`src/rtl/counter_div_param.sv`:
```
// Prescaled up/down counter with a run-time terminal value, a divided-clock
// output that toggles on every count tick, and a one-cycle terminal-count pulse.
module counter_div_param #(
  parameter int WIDTH    = 4,
  parameter int PRESCALE = 2
) (
  input  logic             clk,
  input  logic             rst,
  input  logic             en,
  input  logic             up_dn,
  input  logic             load,
  input  logic [WIDTH-1:0] load_val,
  input  logic [WIDTH-1:0] max_val,
  output logic [WIDTH-1:0] counter,
  output logic             clk_d,
  output logic             tc
);

  // A 1-bit prescaler is kept even for PRESCALE=1; it then never leaves 0,
  // so every enabled edge is a tick.
  localparam int            PW   = (PRESCALE > 1) ? $clog2(PRESCALE) : 1;
  localparam logic [PW-1:0] PMAX = PW'(PRESCALE - 1);

  logic [PW-1:0]    psc;
  logic             tick;
  logic             wrap;
  logic [WIDTH-1:0] cnt_nxt;

  // Tick on the last prescaler phase of an enabled, non-load edge.
  always_comb begin
    tick = en && !load && (psc == PMAX);
  end

  // Next count value and wrap flag; values above max_val wrap immediately.
  always_comb begin
    wrap    = 1'b0;
    cnt_nxt = counter;
    if (up_dn) begin
      if (counter >= max_val) begin
        wrap    = 1'b1;
        cnt_nxt = '0;
      end else begin
        cnt_nxt = counter + WIDTH'(1);
      end
    end else begin
      if (counter == '0 || counter > max_val) begin
        wrap    = 1'b1;
        cnt_nxt = max_val;
      end else begin
        cnt_nxt = counter - WIDTH'(1);
      end
    end
  end

  // Prescaler: cleared by reset or load, advances only on enabled edges.
  always_ff @(posedge clk) begin
    if (rst) begin
      psc <= '0;
    end else if (load) begin
      psc <= '0;
    end else if (en) begin
      psc <= (psc == PMAX) ? '0 : psc + PW'(1);
    end
  end

  // Counter, divided clock and terminal-count pulse.
  always_ff @(posedge clk) begin
    if (rst) begin
      counter <= '0;
      clk_d   <= 1'b0;
      tc      <= 1'b0;
    end else if (load) begin
      counter <= load_val;
      tc      <= 1'b0;
    end else if (tick) begin
      counter <= cnt_nxt;
      clk_d   <= ~clk_d;
      tc      <= wrap;
    end else begin
      tc      <= 1'b0;
    end
  end

endmodule

```
`config.mk`:
```
export PLATFORM = ihp-sg13g2
export DESIGN_NAME = counter_div_param
export DESIGN_NICKNAME = d
export VERILOG_FILES = /design/src/rtl/counter_div_param.sv
export SDC_FILE = /design/constraint.sdc
export NUM_CORES = 1
export LEC_CHECK = 0
export BUFFER_PORTS_ARGS = -buffer_cell sg13g2_buf_2
export CAP_MARGIN = 20
export CORE_AREA = 24 24 87 90
export DETAILED_ROUTE_END_ITERATION = 10
export DIE_AREA = 0 0 111 114
export GPL_TIMING_DRIVEN = 0
export HOLD_SLACK_MARGIN = 0.02
export PLACE_DENSITY_LB_ADDON = 0.3
export SLEW_MARGIN = 20
export SYNTH_ARGS = -nofsm -noshare
export SYNTH_HDL_FRONTEND = slang
export SYNTH_SLANG_ARGS = --single-unit
```
`constraint.sdc`:
```
create_clock -name clk -period 1.36 [get_ports clk]
set_input_delay 0.272 -clock clk [delete_from_list [all_inputs] [get_ports clk]]
set_output_delay 0.272 -clock clk [all_outputs]
set_load 0.005 [all_outputs]
```
==> results of run 1 <==
==> cell families (layout without fill, tap and decap cells) <==
kind of cell           after synthesis  in the layout  share of synthesized area [%]
AO/OA/AOI/OAI                       28             28                           23.4
XOR/XNOR                             8              8                           8.96
buffers and inverters               11             45                           10.5
flip-flops                           7              7                           26.5
multiplexers                         1              1                           1.40
other                                1              7                          0.560
AND/OR/NAND/NOR                     42             42                           28.7
==> power by group through the flow <==
stage,logic [W],registers [W],clock network [W]
global route,0.000180,0.000295,0.000109
global placement,0.000140,0.000299,0
floorplan,0.000100,0.000299,0
CTS,0.000151,0.000293,0.0000986
detailed placement,0.000145,0.000297,0
finish,0.000162,0.000295,0.0000963
==> metrics by stage <==
step | std cells | hold slack [ps] | instance area (um^2) | setup slack, ps
after global routing | 138 | 303 | 1660 | -22.5
final | 138 | 292 | 1660 | 74.5
after global placement | 122 | 314 | 1500 | -158
after CTS | 132 | 295 | 1580 | 1.31
after floorplan | 104 | 300 | 1340 | 92.3
after detailed placement | 125 | 335 | 1520 | -168
==> registers in the layout (all words and copies together), names as in the netlist <==
name	flops
psc	1
counter	4
clk_d	1
tc	1
==> final cells by class <==
| class | count | area [um^2] | area share (%) |
|---|---|---|---|
| sequential | 7 | 347 | 20.9 |
| inverter | 5 | 27.2 | 1.64 |
| clock buffer | 3 | 27.2 | 1.64 |
| timing repair buffer | 30 | 269 | 16.2 |
| clock inverter | 1 | 5.44 | 0.328 |
| multi-input combinational | 79 | 824 | 49.7 |
| buffer | 6 | 109 | 6.56 |
| tie | 7 | 50.8 | 3.06 |
==> critical path: stages, from the launching register on <==
cell             delay, ps
sg13g2_dfrbpq_2        200
sg13g2_buf_8            80
sg13g2_xnor2_1         120
sg13g2_and2_1           90
sg13g2_a221oi_1        120
sg13g2_buf_2           140
sg13g2_buf_1           100
sg13g2_o21ai_1          60
sg13g2_o21ai_1          50
sg13g2_and4_1          180
sg13g2_nor3_1           40
==> per-layer routing <==
| metal | routed length [um] | vias up |
|---|---|---|
| Metal4 | 55 | 0 |
| Metal1 | - | 422 |
| Metal5 | 0 | - |
| Metal2 | 1630 | 362 |
| Metal3 | 1270 | 14 |
==> what timing repair did <==
item,4_1_cts,5_1_grt
pin swaps,1,8
setup buffers,3,6
setup endpoints to repair,4,4
gates resized for setup,1,6
==> cells in the mapped netlist, types with 3 or more instances <==
master / instances
sg13g2_a21o_1: 4
sg13g2_a21oi_1: 10
sg13g2_a221oi_1: 6
sg13g2_and2_1: 3
sg13g2_buf_8: 3
sg13g2_dfrbpq_1: 7
sg13g2_inv_1: 5
sg13g2_nand2_1: 7
sg13g2_nand2b_1: 4
sg13g2_nor2_1: 10
sg13g2_nor2b_1: 4
sg13g2_nor3_1: 3
sg13g2_o21ai_1: 7
sg13g2_xnor2_1: 7
==> how the worst max path moves through the flow <==
stage / from / endpoint / slack (ps)
2_1_floorplan: counter[3] / counter[3] / 90
3_3_place_gp: max_val[0] / counter[3] / -160
3_5_place_dp: max_val[3] / counter[3] / -170
4_1_cts: counter[0] / counter[1] / 1
5_1_grt: counter[2] / counter[3] / -20
6_report: counter[3] / counter[2] / 70
==> flow_metrics.py, run 1 <==
metrics = {
    "timing": {
        "drv_fanout": 0,
        "unrepaired_setup_endpoints_after_global_routing": "yes",
        "drv_slew": 0,
        "period_minus_slack_ps": 1290,
        "maximum_operating_frequency_mhz": 778,
        "fin_clk_skew_ps": 8.13,
        "worst_pin_slew_ps": 206,
        "finalHoldViolCount": 0,
        "timing.max_slew.rel_slack_pct": 91.8,
        "final.setup.tns_ps": 0,
        "final-setup-viol-count": 0,
        "layout_worst_path_cycle_share_pct": 94.5,
    },
    "die": {
        "design.portCount": 19,
        "die_w_um": 111,
        "starting_density_pct": 34.1,
        "row_count": 16,
        "tapCellCount": 0,
        "placeableCoreArea_um2": 3800,
        "die_span_y_um": 114,
        "die_area_um2": 12700,
    },
    "drt": {
        "num_vias": 798,
        "vias_per_cell": 5.78,
        "first_pass_iters": 4,
        "routed_wirelength_um": 2950,
        "drc_errors": 0,
        "detail_route.iter0.violations": 38,
        "wl_per_cell_um": 21.4,
        "count_of_nets_left_with_antenna_violations_after_detail_routing": 0,
    },
    "power_and_ir_drop": {
        "p_leak_nw": 140,
        "worst_vdd_ir_v": 0.00208,
        "pwr-share-clk_pct": 17.4,
        "net-switching-power_w": 0.000135,
        "switching_share_pct": 24.5,
        "combinational_share_of_power_pct": 29.3,
        "total_power_w": 0.000553,
        "power_per_unit_of_standard_cell_area_nw_per_um2": 334,
        "internal_power_w": 0.000418,
        "share_seq_of_total_power_pct": 53.3,
    },
    "place": {
        "gpl.final_weighted_congestion": 0.479,
        "dp.final_hpwl_um": 2340,
        "portBuffers": 18,
    },
    "critical_path": {
        "worst_r2r_endpoint": "counter[2]",
        "regToRegSetupSlack_ps": 70,
        "r2r_start": "counter[3]",
        "start_kind": "flop",
        "timing.critical_path.required_ps": 1390,
        "timing.critical_path.fanout_max": 6,
        "worst_ep_arrival_time_ps": 1320,
        "crit_path_capture_type": "flop",
        "timing.reg2reg.worst_path_depth": 10,
        "path_class": "reg2reg",
    },
    "hold_path": {
        "worstHoldPathCells": 2,
        "hold_start": "rst",
        "hold_class": "in2reg",
        "whs_endpoint": "counter[1]",
    },
    "final_layout": {
        "final_layout_size_suffix_gt1_share_pct": 24.6,
        "final_util_pct": 43.6,
        "num-fill-cells": 245,
        "area_delta_synth_final_pct": 28.0,
        "layout.cells.most_common": "sg13g2_buf_2",
        "finish.net_count": 152,
        "antenna-diode-count": 0,
        "layout.cells.most_common_list": "23 x sg13g2_buf_2, 10 x sg13g2_a21oi_1, 10 x sg13g2_nor2_1, 10 x sg13g2_buf_1",
    },
    "global_route": {
        "gr-total-overflow": 0,
        "number_of_global_route_vias_before_repair": 789,
        "grt_use_metal3_pct": 5.12,
        "global_route.usage.total_pct": 3.29,
        "use_metal4_pct": 0,
        "initial_antenna_violation_count": 0,
        "global_route_wire_length_before_repair_um": 4700,
        "top_usage_layer": "Metal2",
        "grt_use_metal2_pct": 8.48,
        "grt_max_degree": 9,
    },
    "clocking": {
        "clock_tree.buffer_depth": 2,
        "h-tree-depth": 1,
        "clock-sinks": 7,
        "clk_pin_slew_ps": 50,
        "numCtsBuffers": 3,
        "ctsHoldBuffers": 0,
        "clock_tree_from_tritoncts": "built",
        "ctsRootBufferMaster": "sg13g2_buf_2",
        "insertion_delay_ps": 150,
    },
    "synthesis": {
        "netlist_area_um2": 1300,
        "yosys.area.top_type": "sg13g2_dfrbpq_1",
        "synth.distinct_cells": 27,
        "yosys_most_used_dff": "sg13g2_dfrbpq_1",
        "syn-mean-instance-area_um2": 13.2,
        "synth-seq-cells": 7,
        "synth-warning-count": 1,
        "yosys.area.top_type_share_pct": 26.5,
        "netlist_instances": 98,
        "synth.area.top_cells": "sg13g2_dfrbpq_1 26%, sg13g2_xnor2_1 7.8%, sg13g2_a21oi_1 7.0%, sg13g2_a221oi_1 6.7%, sg13g2_nor2_1 5.6%",
        "synth.yosys.seq_area_share_pct": 26.5,
    },
    "run": {
        "cap_viol_max_count": 0,
    },
    "run_status": {
        "outcome": "finished clean",
    },
}
Power figures use the tool's default switching activity.
==> run 2, diff against run 1 <==
SETUP_SLACK_MARGIN = 0.2   (was default)
==> run 2 against run 1 <==
Wire length up 9.7%. Global-route usage up 0.35 points. Via count up 8.6%. Utilization up 4.1 points. Critical path depth down 2. Die area unchanged. Largest power group unchanged. Highest routed layer unchanged. Combinational power up 17%. Largest cell class unchanged. Sequential power about the same. Register-to-register slack better by 30 ps.
==> flow_metrics.py, run 2 (synthesized netlist as in run 1, its figures left out) <==
metrics = {
    "run_status": {
        "outcome": "finished clean",
    },
    "die": {
        "tapCellCount": 0,
        "die_area_um2": 12700,
        "row_count": 16,
        "placeableCoreArea_um2": 3800,
        "die_span_y_um": 114,
        "design.portCount": 19,
        "starting_density_pct": 34.1,
        "die_w_um": 111,
    },
    "timing": {
        "drv_slew": 0,
        "fin_clk_skew_ps": 2.87,
        "fin_hold_ws_ps": 304,
        "maximum_operating_frequency_mhz": 799,
        "unrepaired_setup_endpoints_after_global_routing": "yes",
        "drv_fanout": 0,
        "period_minus_slack_ps": 1250,
        "layout_worst_path_cycle_share_pct": 92.0,
        "timing.max_slew.rel_slack_pct": 90.6,
        "final.setup.tns_ps": 0,
        "worst_pin_slew_ps": 235,
        "finalHoldViolCount": 0,
        "final-setup-viol-count": 0,
    },
    "critical_path": {
        "timing.critical_path.slowest_cell_delay_ps": 230,
        "crit_path_start": "counter[1]",
        "timing.critical_path.fanout_max": 7,
        "crit_path_capture_type": "flop",
        "timing.reg2reg.worst_path_depth": 8,
        "timing.critical_path.depth": 8,
        "worst_ep_arrival_time_ps": 1280,
        "timing.critical_path.required_ps": 1390,
        "crit_slowest_cell": "sg13g2_nor4_2",
        "start_kind": "flop",
        "crit_family": "compound AO/OA/AOI/OAI gates",
        "regToRegSetupSlack_ps": 110,
        "critPathBufInv": 2,
        "crit_chain": "buf_8, or2_1, buf_8, nor4_2, a21o_1, a221oi_1, a21o_1, a21oi_2",
        "path_class": "reg2reg",
        "timing.critical_path.to": "counter[1]",
        "r2r_start": "counter[1]",
        "worst_r2r_endpoint": "counter[1]",
    },
    "global_route": {
        "grt_max_degree": 9,
        "number_of_global_route_vias_before_repair": 850,
        "initial_antenna_violation_count": 0,
        "global_route.usage.total_pct": 3.64,
        "gr-total-overflow": 0,
        "global_route_wire_length_before_repair_um": 5110,
    },
    "power_and_ir_drop": {
        "p_leak_nw": 133,
        "total_power_w": 0.000578,
        "worst_vdd_ir_v": 0.00277,
        "power_per_unit_of_standard_cell_area_nw_per_um2": 319,
    },
    "final_layout": {
        "registers.top_by_ff_count": "counter",
        "finish.instance_area_um2": 1810,
        "area_delta_synth_final_pct": 40.1,
        "layout.cells.most_common_list": "25 x sg13g2_buf_2, 22 x sg13g2_buf_1, 10 x sg13g2_nor2_1",
        "finish.net_count": 167,
        "final_layout_size_suffix_gt1_share_pct": 26.8,
        "antenna-diode-count": 0,
        "layout.cells.most_common": "sg13g2_buf_2",
        "number_of_flip_flops_under_the_largest_register_name": 4,
    },
    "clocking": {
        "clk_pin_slew_ps": 50,
        "insertion_delay_ps": 150,
        "h-tree-depth": 1,
        "clock_tree_from_tritoncts": "built",
        "ctsHoldBuffers": 0,
        "ctsRootBufferMaster": "sg13g2_buf_2",
        "numCtsBuffers": 3,
        "clock_tree.buffer_depth": 2,
        "clock-sinks": 7,
    },
    "place": {
        "dp.final_hpwl_um": 2390,
        "post_dp_cell_area_um2": 1520,
        "gpl.final_weighted_congestion": 0.486,
        "portBuffers": 18,
    },
    "drt": {
        "drc_errors": 0,
        "vias_per_cell": 5.67,
        "count_of_nets_left_with_antenna_violations_after_detail_routing": 0,
        "first_pass_iters": 4,
        "routed_wirelength_um": 3240,
        "wl_per_cell_um": 21.2,
        "detail_route.iter0.violations": 103,
        "num_vias": 867,
    },
    "run": {
        "cap_viol_max_count": 0,
    },
    "hold_path": {
        "hold_class": "in2reg",
    },
}
-- run 2: changes by cell type in the layout (fill, tap and decap cells not counted), sizes merged --
cell | previous run | this run
buf | 39 | 54
-- run 2: how the worst min path moves through the flow --
stage / startpoint / to / depth (start not counted)
floorplan: psc / psc / 2
global placement: psc / psc / 2
detailed placement: psc / psc / 2
CTS: rst / counter[1] / 2
global route: rst / counter[1] / 2
finish: load_val[3] / counter[3] / 3
-- run 2: cell type report --
type	count	area (um^2)
multi-input combinational	79	838
tie	7	50.8
clock buffer	3	27.2
sequential	7	350
inverter	5	27.2
fill	246	1990
buffer	6	132
clock inverter	1	5.44
timing repair buffer	45	383
-- run 2: layer usage --
layer / track usage (%) / vias up / wire [um]
Metal1: - / 451 / -
Metal2: 9.10 / 390 / 1670
Metal5: 0 / - / 0
Metal4: 0 / 0 / 165
Metal3: 5.88 / 26 / 1400
-- run 2: report_power, final --
group          internal, W  total (W)  switching (W)
Sequential        0.000292   0.000296     0.00000431
Combinational    0.0000985   0.000189      0.0000904
Clock            0.0000457  0.0000927      0.0000469
-- run 2: per-stage QoR --
stage | instances | util (%) | setup slack, ps
finish | 153 | 47.7 | 109
global route | 153 | 47.7 | -7.99
CTS | 138 | 44.2 | 110
detailed placement | 125 | 40.1 | -172
global placement | 122 | 39.5 | -157
floorplan | 104 | - | 96.4
-- run 2: worst register-to-register path, delay by kind of cell, from the launching register on --
family,cells,stage delay (ps)
compound gates,4,420
flops,1,200
buf+inv,2,170
simple gates,2,360
-- run 2: what timing repair did --
item / 4_1_cts / 5_1_grt
gates resized for setup: 10 / 4
pin swaps: 12 / 8
setup endpoints to repair: 5 / 5
setup buffers: 9 / 15
==> run 3, diff against run 2 <==
CELL_PAD_IN_SITES_DETAIL_PLACEMENT = 1   (was default)
CELL_PAD_IN_SITES_GLOBAL_PLACEMENT = 1   (was default)
SLEW_MARGIN = default   (was 20)
==> run 3 against run 2 <==
First-iteration DRC count shrank 51%. Highest routed layer unchanged. Setup slack lost 71 ps. Sequential cell count unchanged. Utilization fell by 2.1 points. Cell area is 4.3% lower.
==> flow_metrics.py, run 3 (synthesized netlist as in run 1, its figures left out) <==
metrics = {
    "clocking": {
        "ctsRootBufferMaster": "sg13g2_buf_2",
        "numCtsBuffers": 3,
        "h-tree-depth": 1,
        "clock_tree_from_tritoncts": "built",
        "clk_pin_slew_ps": 50,
        "insertion_delay_ps": 150,
        "clock_tree.buffer_depth": 2,
        "clock-sinks": 7,
        "ctsHoldBuffers": 0,
    },
    "final_layout": {
        "multi_input_area_um2": 836,
        "final_layout_size_suffix_gt1_share_pct": 27.6,
        "num-fill-cells": 297,
        "finish.net_count": 159,
        "antenna-diode-count": 0,
        "area_delta_synth_final_pct": 34.0,
        "registers.top_by_ff_count": "counter",
        "number_of_flip_flops_under_the_largest_register_name": 4,
        "sequential_area_um2": 347,
        "layout.cells.most_common": "sg13g2_buf_2",
        "layout.cells.most_common_list": "26 x sg13g2_buf_2, 14 x sg13g2_buf_1, 9 x sg13g2_a21oi_1",
    },
    "critical_path": {
        "start_kind": "flop",
        "timing.critical_path.required_ps": 1360,
        "crit_path_capture_type": "flop",
        "path_class": "reg2reg",
        "worst_ep_arrival_time_ps": 1330,
        "timing.critical_path.fanout_max": 5,
    },
    "die": {
        "tapCellCount": 0,
        "die_w_um": 111,
        "row_count": 16,
        "starting_density_pct": 34.1,
        "die_area_um2": 12700,
        "die_span_y_um": 114,
        "placeableCoreArea_um2": 3800,
        "design.portCount": 19,
    },
    "timing": {
        "timing.max_slew.rel_slack_pct": 89.5,
        "drv_fanout": 0,
        "maximum_operating_frequency_mhz": 756,
        "drv_slew": 0,
        "final.setup.tns_ps": 0,
        "period_minus_slack_ps": 1320,
        "finalHoldViolCount": 0,
        "unrepaired_setup_endpoints_after_global_routing": "yes",
        "layout_worst_path_cycle_share_pct": 97.2,
        "fin_clk_skew_ps": 7.19,
        "worst_pin_slew_ps": 264,
        "final-setup-viol-count": 0,
    },
    "place": {
        "gpl.final_weighted_congestion": 0.472,
        "dp.final_hpwl_um": 2630,
        "portBuffers": 18,
    },
    "drt": {
        "wl_per_cell_um": 25.4,
        "drc_errors": 0,
        "detail_route.iter0.violations": 50,
        "vias_per_cell": 6.01,
        "first_pass_iters": 4,
        "metal4_routed_wirelength_um": 76,
        "routed_wirelength_um": 3680,
        "count_of_nets_left_with_antenna_violations_after_detail_routing": 0,
        "num_vias": 872,
        "dr_wl_metal3_um": 1530,
        "drt-metal2-wl_um": 2070,
    },
    "global_route": {
        "initial_antenna_violation_count": 0,
        "number_of_global_route_vias_before_repair": 884,
        "global_route_wire_length_before_repair_um": 5630,
        "grt_max_degree": 9,
        "global_route.usage.total_pct": 4.03,
        "gr-total-overflow": 0,
    },
    "run_status": {
        "outcome": "finished clean",
    },
    "power_and_ir_drop": {
        "total_power_w": 0.000574,
        "p_leak_nw": 121,
        "worst_vdd_ir_v": 0.00289,
        "power_per_unit_of_standard_cell_area_nw_per_um2": 331,
    },
    "run": {
        "cap_viol_max_count": 0,
    },
    "hold_path": {
        "hold_class": "in2reg",
    },
}
==> run 3: changes by cell type in the layout (fill, tap and decap cells not counted), sizes merged <==
| cell | change |
|---|---|
| buf | -8 |
==> run 3: through the flow <==
step           area, um^2  util (%)  setup slack [ps]  std cells  hold slack [ps]
2_1_floorplan        1340         -              96.4        104              300
6_report             1740      45.7              37.8        145              307
4_1_cts              1700      44.8              73.3        142              306
3_3_place_gp         1500      39.5              -183        122              311
3_5_place_dp         1520      40.1              -236        125              320
5_1_grt              1740      45.7             -57.4        145              303
==> run 3: metal layers <==
| metal | global-route usage, % | up-vias | share of wire, % |
|---|---|---|---|
| Metal1 | - | 435 | - |
| Metal5 | 0 | - | 0 |
| Metal4 | 0 | 0 | 2.1 |
| Metal2 | 10.7 | 419 | 56 |
| Metal3 | 6.02 | 18 | 42 |
==> run 3: where the power goes <==
| group | switching [W] | internal, W |
|---|---|---|
| logic | 0.0000958 | 0.0000904 |
| registers | 0.00000462 | 0.000291 |
| clock network | 0.0000467 | 0.0000457 |
==> run 3: final cells by class <==
| type | instances | share of cell area (%) |
|---|---|---|
| multi-input combinational | 79 | 48.2 |
| sequential | 7 | 20.0 |
| timing repair buffer | 37 | 18.7 |
| buffer | 6 | 6.79 |
| tie | 7 | 2.93 |
| clock buffer | 3 | 1.57 |
| inverter | 5 | 1.57 |
| clock inverter | 1 | 0.313 |
==> run 3: path summary, 6_finish.rpt <==
check / start / end / slack [ps] / cells past startpoint
max: counter[2] / counter[3] / 40 / 9
min: rst / counter[1] / 310 / 2
max reg2reg: counter[2] / counter[3] / 40 / 9
min reg2reg: psc / psc / 330 / 2
==> run 3: timing repair <==
item | 4_1_cts | 5_1_grt
pin swaps | 11 | 4
setup buffers | 13 | 3
endpoints found under the setup margin | 5 | 5
resized for setup | 9 | 3
==> run 3: worst max-delay path, cell delays in order, from the launching register on <==
cell	delay, ps
sg13g2_dfrbpq_2	200
sg13g2_buf_8	80
sg13g2_xnor2_1	130
sg13g2_and2_1	100
sg13g2_a221oi_1	120
sg13g2_buf_2	140
sg13g2_nor2b_2	50
sg13g2_a221oi_1	100
sg13g2_a21oi_1	110
sg13g2_a221oi_1	150
